## src/rtl/vga_pixel_fetch.sv

```systemverilog
// Three-stage framebuffer fetch for a 640x480 display of a 2x-upscaled image.
// Optional colour-bar background when VGA_TEST_PATTERN_EN is defined.
module vga_pixel_fetch #(
  parameter int IMG_W  = 320,
  parameter int IMG_H  = 240,
  parameter int ADDR_W = 17
) (
  input  logic              clk,
  input  logic              rst,
  input  logic              h_sync_in,
  input  logic              v_sync_in,
  input  logic              blank_n_in,
  input  logic [9:0]        posx,
  input  logic [8:0]        posy,
  input  logic              img_ready,
  output logic              mem_rd,
  output logic [ADDR_W-1:0] mem_addr,
  input  logic [7:0]        mem_rdata,
  output logic [7:0]        red,
  output logic [7:0]        green,
  output logic [7:0]        blue,
  output logic              h_sync_out,
  output logic              v_sync_out,
  output logic              blank_n_out,
  output logic              showing,
  output logic [7:0]        frame_cnt
);

  typedef enum logic [1:0] {
    IDLE,
    ARMED,
    SHOW
  } state_t;

  localparam logic [31:0] IMG_W_L = 32'(IMG_W);
  localparam logic [31:0] IMG_H_L = 32'(IMG_H);

  state_t state_q, state_d;
  logic [7:0] fc_q, fc_d;
  logic fs;

  logic              s1_rd_q, s1_rd_d;
  logic [ADDR_W-1:0] s1_addr_q, s1_addr_d;
  logic              s1_hs_q, s1_vs_q, s1_bn_q;
  state_t            s1_st_q;

  logic   s2_rd_q;
  logic   s2_hs_q, s2_vs_q, s2_bn_q;
  state_t s2_st_q;

  logic [23:0] s3_rgb_q, s3_rgb_d;
  logic        s3_hs_q, s3_vs_q, s3_bn_q;

  logic        vis;
  logic [31:0] addr_full;
  logic [23:0] bg;

`ifdef VGA_TEST_PATTERN_EN
  logic [2:0] s1_bar_q, s1_bar_d;
  logic [2:0] s2_bar_q;

  function automatic logic [23:0] bar_rgb(logic [2:0] b);
    case (b)
      3'd0:    bar_rgb = 24'hFFFFFF;
      3'd1:    bar_rgb = 24'hFFFF00;
      3'd2:    bar_rgb = 24'h00FFFF;
      3'd3:    bar_rgb = 24'h00FF00;
      3'd4:    bar_rgb = 24'hFF00FF;
      3'd5:    bar_rgb = 24'hFF0000;
      3'd6:    bar_rgb = 24'h0000FF;
      default: bar_rgb = 24'h000000;
    endcase
  endfunction

  always_comb begin
    s1_bar_d = 3'd7;
    for (int i = 7; i >= 0; i--) begin
      if (posx < 10'(80 * (i + 1))) s1_bar_d = 3'(i);
    end
  end

  assign bg = bar_rgb(s2_bar_q);
`else
  assign bg = 24'h000000;
`endif

  // The pixel on the FS cycle already carries the post-FS state.
  always_comb begin
    state_d = state_q;
    fc_d    = fc_q;
    fs      = blank_n_in && (posx == 10'd0) && (posy == 9'd0);
    case (state_q)
      IDLE: begin
        if (img_ready) state_d = ARMED;
      end
      ARMED: begin
        if (!img_ready) state_d = IDLE;
        else if (fs) state_d = SHOW;
      end
      SHOW: begin
        if (fs && !img_ready) state_d = IDLE;
      end
      default: state_d = IDLE;
    endcase
    if (fs && state_d == SHOW) fc_d = fc_q + 8'd1;
  end

  always_comb begin
    addr_full = 32'(posy >> 1) * IMG_W_L + 32'(posx >> 1);
    vis = (posx < 10'd640) && (posy < 9'd480) &&
          (32'(posx >> 1) < IMG_W_L) &&
          (32'(posy >> 1) < IMG_H_L);
    s1_rd_d   = blank_n_in && vis && (state_d == SHOW);
    s1_addr_d = s1_rd_d ? addr_full[ADDR_W-1:0] : s1_addr_q;
  end

  always_comb begin
    s3_rgb_d = 24'h000000;
    if (s2_bn_q) begin
      if (s2_st_q == SHOW) begin
        if (s2_rd_q) s3_rgb_d = {3{mem_rdata}};
      end else begin
        s3_rgb_d = bg;
      end
    end
  end

  always_ff @(posedge clk) begin
    if (!rst) begin
      state_q   <= IDLE;
      fc_q      <= 8'd0;
      s1_rd_q   <= 1'b0;
      s1_addr_q <= '0;
      s1_hs_q   <= 1'b1;
      s1_vs_q   <= 1'b1;
      s1_bn_q   <= 1'b0;
      s1_st_q   <= IDLE;
      s2_rd_q   <= 1'b0;
      s2_hs_q   <= 1'b1;
      s2_vs_q   <= 1'b1;
      s2_bn_q   <= 1'b0;
      s2_st_q   <= IDLE;
      s3_rgb_q  <= 24'h000000;
      s3_hs_q   <= 1'b1;
      s3_vs_q   <= 1'b1;
      s3_bn_q   <= 1'b0;
    end else begin
      state_q   <= state_d;
      fc_q      <= fc_d;
      s1_rd_q   <= s1_rd_d;
      s1_addr_q <= s1_addr_d;
      s1_hs_q   <= h_sync_in;
      s1_vs_q   <= v_sync_in;
      s1_bn_q   <= blank_n_in;
      s1_st_q   <= state_d;
      s2_rd_q   <= s1_rd_q;
      s2_hs_q   <= s1_hs_q;
      s2_vs_q   <= s1_vs_q;
      s2_bn_q   <= s1_bn_q;
      s2_st_q   <= s1_st_q;
      s3_rgb_q  <= s3_rgb_d;
      s3_hs_q   <= s2_hs_q;
      s3_vs_q   <= s2_vs_q;
      s3_bn_q   <= s2_bn_q;
    end
  end

`ifdef VGA_TEST_PATTERN_EN
  always_ff @(posedge clk) begin
    if (!rst) begin
      s1_bar_q <= 3'd0;
      s2_bar_q <= 3'd0;
    end else begin
      s1_bar_q <= s1_bar_d;
      s2_bar_q <= s1_bar_q;
    end
  end
`endif

  assign mem_rd      = s1_rd_q;
  assign mem_addr    = s1_addr_q;
  assign red         = s3_rgb_q[23:16];
  assign green       = s3_rgb_q[15:8];
  assign blue        = s3_rgb_q[7:0];
  assign h_sync_out  = s3_hs_q;
  assign v_sync_out  = s3_vs_q;
  assign blank_n_out = s3_bn_q;
  assign showing     = (state_q == SHOW);
  assign frame_cnt   = fc_q;

endmodule

```

## config.mk

```make
export PLATFORM = ihp-sg13g2
export DESIGN_NAME = vga_pixel_fetch
export DESIGN_NICKNAME = d
export VERILOG_FILES = /design/src/rtl/vga_pixel_fetch.sv
export SDC_FILE = /design/constraint.sdc
export NUM_CORES = 1
export LEC_CHECK = 0
export BUFFER_PORTS_ARGS = -buffer_cell sg13g2_buf_2
export CAP_MARGIN = 20
export CORE_MARGIN = 24
export CORE_UTILIZATION = 50
export CTS_CLUSTER_DIAMETER = 40
export DETAILED_ROUTE_END_ITERATION = 7
export PLACE_DENSITY = 0.79
export SYNTH_ARGS = -nofsm -noshare
export SYNTH_HDL_FRONTEND = slang
export SYNTH_SLANG_ARGS = --single-unit
```

## constraint.sdc

```tcl
create_clock -name clk -period 2.5 [get_ports clk]
set_input_delay 0.25 -clock clk [delete_from_list [all_inputs] [get_ports clk]]
set_output_delay 0.25 -clock clk [all_outputs]
set_load 0.01 [all_outputs]
```

Word level (Yosys, flattened, before mapping)
Cells that the tools add are included.
- input bits: 33
- output and inout port bits: 54
- logic and storage cells: 46
- bits in registers: 64
- reduce and logical (&&, ||, !) cells: 14
- magnitude comparators: 4
- mux-type cells: 5
- add/sub/neg operators: 2
- equality and inequality tests: 4
- multipliers: 1
- operator list (cell ; count):
    $lt A9 B9 Y1 const B ; 2
    $add A17 B9 Y17 ; 1
    $mul A8 B3 Y11 const B ; 1
    $logic_not A10 Y1 ; 1
    $lt A10 B10 Y1 const B ; 1
    $logic_and A1 B1 Y1 ; 9
    $logic_not A9 Y1 ; 1
    $add A8 B1 Y8 const B ; 1
    $lt A8 B8 Y1 const B ; 1
    $mux W2 ; 4
    $eq A2 B2 Y1 const B ; 3
    $pmux W2 S3 ; 1
    $reduce_and A4 Y1 ; 1
    $eq A2 B1 Y1 const B ; 1
    $logic_not A2 Y1 ; 1
    $logic_not A1 Y1 ; 1

Longest topological paths before layout
Gate-level depths: netlist of the first run.
- word-level depth: 8
- mapped depth: 9
- gate-level depth less buffers: 7

Least setup slack after synthesis of the first run
OpenSTA, ideal clock, no wires.
- kind: input port to flip-flop
- start: input posy[3]
- end: register s1_addr_q[15], in the netlist mem_addr[15]
- required time: 2376 ps
- arrival: 1381 ps
- buffers on the path: 2
- path slack: 995 ps
- stages on the path: 9
- cells stage by stage: buf_16 > nor4_2 > nand4_1 > or3_1 > a21o_1 > buf_4 > nand4_1 > nor3_1 > or4_1
- word-level cells in the longest chain between the ends: 7
- elaborated cells on any way between the ends: 17
- ends and longest elaborated chain (element ; RTL line ; source):
    start: declaration ; 14 ; input logic [8:0] posy,
    parallel branches: the longest is 7 deep, another holds $add A17 B9 Y17 ; - ;
    end signal: assignment ; 151 ; s1_addr_q <= s1_addr_d;
    end: declaration ; 43 ; logic [ADDR_W-1:0] s1_addr_q, s1_addr_d;
Parallel ways; which one is timed is not known.
A chain may end at the register's enable or synchronous reset.

Final worst setup path of the first run
- start: input posy[6]
- end: register s1_addr_q[15], in the netlist mem_addr[15]
Same word-level chain as after synthesis.

==> results of run 1 <==
==> stage by stage <==
stage	cells	area, sq um	power [mW]	util [%]	hold slack, ps
after global placement	454	6111	1.191	61.39	251.8
final	463	6242	1.470	62.71	166.6
after detailed placement	454	6111	1.194	61.39	253.9
after global routing	463	6242	1.530	62.71	142.4
after floorplan	382	5518	1.154	-	249.0
after CTS	463	6242	1.480	62.71	155.3
==> path summary, 6_finish.rpt <==
kind             endpoint  slack [ps]
min          s3_rgb_q[19]         170
min reg2reg    h_sync_out         270
max          mem_addr[15]         710
max reg2reg  mem_addr[15]        1170
==> synth_stat cells, types with 6 or more instances <==
cell type / instances
buf_1: 27
a22oi_1: 8
xor2_1: 10
inv_1: 9
nor2b_1: 6
and2_1: 24
xnor2_1: 16
o21ai_1: 17
nand2b_1: 12
nor2_1: 18
nand3_1: 15
nand2_1: 41
a21oi_1: 27
dfrbpq_1: 48
nand4_1: 8
==> final cells by class <==
class / count / area, sq um
Timing Repair Buffer: 109 / 947.1
Clock buffer: 9 / 130.6
Multi-Input combinational cell: 240 / 2415
Inverter: 9 / 48.99
Tie cell: 48 / 348.4
Sequential cell: 48 / 2351
Fill cell: 545 / 3712
==> power groups by stage <==
stage                     registers (mW)  clock network [mW]  logic (mW)
after floorplan                     1.05                   0       0.107
after global placement              1.05                   0       0.143
after CTS                           1.03               0.298       0.148
after detailed placement            1.05                   0       0.147
final                               1.03               0.286       0.150
after global routing                1.03               0.331       0.167
==> layout by cell type (no fill, tap or decap), types with 2 or more instances in the layout <==
cell type / instances
nand3b_1: 2
or3_1: 3
mux2_1: 3
nand4_1: 8
dfrbpq_1: 48
buf_1: 23
o21ai_1: 17
xnor2_1: 16
and3_1: 4
buf_2: 86
inv_1: 9
xor2_1: 10
nor2b_1: 6
nor4_1: 4
tiehi: 48
or2_1: 3
nor2_1: 18
and2_1: 24
nor3_1: 5
buf_4: 9
nand2_1: 41
a21o_1: 5
a21oi_1: 27
nand3_1: 15
nor4_2: 2
nand2b_1: 12
a22oi_1: 8
==> flip-flops by register name, summed over array words and instances, names as in the netlist <==
signal       flops
s2_rd_q          1
s3_rgb_q         8
s1_st_q          2
mem_rd           1
mem_addr        17
s1_vs_q          1
s2_st_q          2
frame_cnt        8
s1_hs_q          1
h_sync_out       1
v_sync_out       1
s1_bn_q          1
blank_n_out      1
s2_hs_q          1
s2_vs_q          1
s2_bn_q          1
==> logic make-up (layout without fill, tap and decap cells) <==
| group | after synthesis | after routing | share of synthesized area (%) |
|---|---|---|---|
| other cells | 1 | 48 | 0.1402 |
| xor+xnor | 26 | 26 | 7.291 |
| buf+inv | 46 | 127 | 7.782 |
| flops | 48 | 48 | 45.43 |
| simple gates | 152 | 152 | 26.68 |
| mux | 4 | 4 | 1.788 |
| compound gates | 58 | 58 | 10.90 |
==> worst max-delay path, cell delays in order <==
cell and delay [ps]:
buf_2 60, buf_1 150, buf_1 200, nor2b_1 220, a22oi_1 160, nand3b_1 140
a22oi_1 160, xor2_1 250, a21oi_1 110, or4_1 210
==> metal layers <==
layer	GRT usage [%]	vias to the layer above	wire [um]
Metal5	0	-	14
Metal2	17.20	1122	5625
Metal1	-	1362	-
Metal3	9.661	67	4611
Metal4	0.2490	2	395
==> impl_metrics.toml, run 1 <==
[global_route]
grt_pass1_wl_mm = 16.35
track_usage_pct = 6.547
grt-ovfl-total = 0
grt_max_degree = 9
antenna_found_initial = 0
grt_pass1_vias = 2608

[clock_tree]
clock-sinks = 48
clk_path_buf_depth = 2
cts_resized = 0
path_clk_slew_ps = 40
postCtsSetupRepairBufs = 0
cts_max_level = 3
tritoncts = "done"
clock-root-buffer = "buf_4"
cts_buffers = 9
clk_latency_ps = 230
hold_buffers = 0

[timing]
fin_setup_tns_ps = 0
fin_crit_ps = 1792
finalWorstSetupSlack_ps = 708.0
max_freq_mhz = 558.0
fin_skew_ps = 3.004
drv_slew = 0
final-hold-violation-count = 0
drv_fanout = 0
max-slew-margin-rel_pct = 86.24
setup_violations = 0
worst_pin_slew_ps = 345.0
rsz0062_at_grt = "false"
period_share_pct = 71.68

[drt]
wl_per_cell_um = 23.00
drtAntennaViolNets = 0
vias = 2553
drt_iter0_markers = 121
drt_first_pass_iters = 4
vias_per_cell = 5.514
wirelength_mm = 10.65
drc = 0

[pwr]
ir_drop_uv = 3849
p_int_mw = 1.228
clock_power_share_pct = 19.5
p_seq_share_pct = 70.4
power_frac_comb_pct = 10.2
p_sw_share_pct = 16.45
switching_power_uw = 241.9
p_per_area_nw_per_um2 = 235.6
p_leak_nw = 256.4

[run]
max_cap_viol_count = 0

[place]
io_buffers = 86
place_ws_ps = 503.9
dp_hpwl_mm = 8.817
place.gp.congestion = 0.5668

[floorplan]
dieArea_sq_um = 22430
rows = 26
ios = 87
initial_core_util_pct = 52.01
nWellTaps = 0
die_x_um = 149.8
core_area_sq_um = 9954
die_h_um = 149.8

[status]
status = "complete, no violations"

[logic_synthesis]
synth.area.top_cells = "dfrbpq_1, nand2_1, a21oi_1"
synth.distinct_cells = 36
synth_ff_type = "dfrbpq_1"
synth_area_per_cell_sq_um = 15.45
postSynthCellCount = 335
yosysSeqAreaShare_pct = 45.43
synth_area_sq_um = 5176
ys_ff_latch = 48
yosysWarnings = 1
yosys.area.top_type = "dfrbpq_1"
post-synth-top-area-fraction_pct = 45.43

[critical_path]
critPathArrivalTime_ps = 1900
crit_type = "in -> reg"
end_kind = "flop"
reg2reg_depth = 8
cp_data_required_time_ps = 2610
critical_path.max_fanout = 8
startpoint = "posy[6]"
worstSetupStartpointType = "input pin"
reg2reg_from = "s1_st_q[1]"

[finish]
area_delta_synth_final_pct = 20.57
diodes = 0
nNetsFinal = 498
drive_gt1_share_pct = 21.60

[hold_path]
hold_class = "in -> reg"
min_path_cells = 2
worstHoldStart = "mem_rdata[3]"
No activity file was read; power rests on OpenSTA's default activity.
==> inputs of run 2 (changes only) <==
--- a/config.mk
+++ b/config.mk
@@ -5,10 +5,11 @@
 export SDC_FILE = /design/constraint.sdc
 export NUM_CORES = 1
 export LEC_CHECK = 0
+export ABC_AREA = 1
 export BUFFER_PORTS_ARGS = -buffer_cell sg13g2_buf_2
 export CAP_MARGIN = 20
 export CORE_MARGIN = 24
-export CORE_UTILIZATION = 50
+export CORE_UTILIZATION = 47
 export CTS_CLUSTER_DIAMETER = 40
 export DETAILED_ROUTE_END_ITERATION = 7
 export PLACE_DENSITY = 0.79
==> constraint.sdc (replaced) <==
create_clock -name clk -period 1.5 [get_ports clk]
set_input_delay 0.15 -clock clk [delete_from_list [all_inputs] [get_ports clk]]
set_output_delay 0.15 -clock clk [all_outputs]
set_load 0.01 [all_outputs]
==> impl_metrics.toml, run 2 <==
[status]
status = "complete, no violations"

[clock_tree]
postCtsSetupRepairBufs = 0
clk_latency_ps = 230
hold_buffers = 0
clock-root-buffer = "buf_4"
tritoncts = "done"
path_clk_slew_ps = 50
cts_buffers = 9
cts_resized = 0
cts_max_level = 3
clock-sinks = 48
clk_path_buf_depth = 2

[critical_path]
cp.depth = 12
end_kind = "flop"
cp_slowest_cell = "o21ai_1"
crit_buf_inv = 3
critPathMaxStageDelay_ps = 190
reg2reg_depth = 9
reg2reg_from = "s1_st_q[1]"
startpoint = "posy[4]"
cp_top_family = "simple AND/OR/NAND/NOR gates"
crit_chain = "buf_2 > nor2_2 > nand3_1 > nor2_2 > nand3_1 > o21ai_1 > nand2_2 > nand2_2 > inv_8 > buf_2 > o21ai_1 > a21oi_1"
critPathArrivalTime_ps = 1450
crit_type = "in -> reg"
worstSetupStartpointType = "input pin"
cp_data_required_time_ps = 1600
critical_path.max_fanout = 8

[timing]
max-slew-margin-rel_pct = 89.12
fin_skew_ps = 3.934
fin_crit_ps = 1348
max_freq_mhz = 741.9
period_share_pct = 89.86
worst_pin_slew_ps = 272.9
drv_slew = 0
setup_violations = 0
final-hold-violation-count = 0
finalWorstSetupSlack_ps = 152.1
drv_fanout = 0
rsz0062_at_grt = "false"
whs_ps = 70.19

[global_route]
antenna_found_initial = 0
track_usage_pct = 5.987
grt_max_degree = 9
grt_pass1_wl_mm = 14.67
grt-ovfl-total = 0
grt_pass1_vias = 2279

[floorplan]
initial_core_util_pct = 49.90
rows = 25
ios = 87
die_h_um = 148.1
die_x_um = 148.1
core_area_sq_um = 9435
dieArea_sq_um = 21930
nWellTaps = 0

[drt]
drtAntennaViolNets = 0
wl_metal2_mm = 5.061
dr_wl_metal3_mm = 4.413
drc = 0
top_layer_used = "Metal4"
vias_per_cell = 5.007
wirelength_mm = 9.660
wl_per_cell_um = 21.51
drt_first_pass_iters = 4
wl_metal4_um = 185
drt_iter0_markers = 77
vias = 2248

[finish]
mostFrequentLayoutCells = "buf_2, dfrbpq_1, tiehi, nand2_1, a21oi_1"
fill_cells = 530
final_cells = 449
area_delta_synth_final_pct = 25.47
largest_reg_flops = 17
nNetsFinal = 484
stdcell_area_sq_um = 5908
drive_gt1_share_pct = 26.06
final_common_cell = "buf_2"
diodes = 0

[hold_path]
hold_class = "in -> reg"
worstHoldStart = "blank_n_in"
min_path_cells = 3

[pwr]
p_total_mw = 2.427
clock_power_share_pct = 19.8
p_per_area_nw_per_um2 = 410.9
p_leak_nw = 242.8
p_seq_share_pct = 71.0
switching_power_uw = 387.9
p_int_mw = 2.039
ir_drop_uv = 3633
p_sw_share_pct = 15.98
power_frac_comb_pct = 9.2

[run]
max_cap_viol_count = 0

[logic_synthesis]
netlist_top_cells_count = "dfrbpq_1, nand2_1, a21oi_1"
yosysSeqAreaShare_pct = 49.94
synth_area_sq_um = 4708
synth_ff_type = "dfrbpq_1"
synth.area.top_cells = "dfrbpq_1, nand2_1, a21oi_1"
yosysWarnings = 1
synth_area_per_cell_sq_um = 15.29
synth.most_common_cell = "dfrbpq_1"
yosys.area.top_type = "dfrbpq_1"
post-synth-top-area-fraction_pct = 49.94
synth.distinct_cells = 30
ys_ff_latch = 48
postSynthCellCount = 308

[place]
io_buffers = 86
dp_cells = 440
placed_area_sq_um = 5777
place.gp.congestion = 0.5934
dp_hpwl_mm = 8.274
place_ws_ps = -44.33
==> run 2: cell types whose count changed after synthesis, moves of 5 or more <==
cell     delta
nor2b_1     +5
nand2_2     +5
and2_1     -22
xor2_1      -5
a21o_1      -5
nor2_2      +7
inv_1      +19
buf_1       -7
a22oi_1     -8
nand2_1     +6
==> run 2: layout make-up <==
class | count | area (sq um) | area share [%]
multi-input combinational | 206 | 1949 | 32.99
inverter | 30 | 177.8 | 3.010
timing repair buffer | 108 | 950.7 | 16.09
clock buffer | 9 | 130.6 | 2.211
tie | 48 | 348.4 | 5.897
sequential | 48 | 2351 | 39.80
==> run 2: power groups by stage <==
| stage | Clock [mW] | Sequential (mW) | Combinational (mW) |
|---|---|---|---|
| 2_1_floorplan | 0 | 1.75 | 0.143 |
| 3_3_place_gp | 0 | 1.75 | 0.218 |
| 3_5_place_dp | 0 | 1.75 | 0.221 |
| 4_1_cts | 0.502 | 1.72 | 0.222 |
| 5_1_grt | 0.549 | 1.72 | 0.249 |
| 6_report | 0.480 | 1.72 | 0.224 |
==> run 2: cells by family after synthesis <==
family	count (synthesis)	share of synthesized area [%]
AND/OR/NAND/NOR	137	25.55
other	1	0.1541
XOR/XNOR	22	6.782
AO/OA/AOI/OAI	47	9.056
buffers and inverters	53	8.516
flip-flops	48	49.94
==> run 2: per-stage QoR <==
| step | utilization, % | TNS [ps] |
|---|---|---|
| 3_3_place_gp | 61.23 | 0 |
| 4_1_cts | 62.62 | 0 |
| 6_report | 62.62 | 0 |
| 2_1_floorplan | - | 0 |
| 3_5_place_dp | 61.23 | -222.1 |
| 5_1_grt | 62.62 | 0 |
==> run 2: worst paths after layout <==
check | end | slack, ps
worst max-delay path | mem_addr[1] | 150
worst min-delay path | s1_bn_q | 70
worst max register to register | mem_addr[1] | 360
worst min register to register | s2_bn_q | 270
==> run 2: metal layers <==
metal   GRT usage [%]  up-vias
Metal1              -     1251
Metal2          14.59      973
Metal3          9.648       24
Metal4         0.2939        0
Metal5              0        -
==> run 2: worst min-delay path, stage by stage <==
cell	delay, ps
buf_2	60
nand2_1	30
inv_1	20
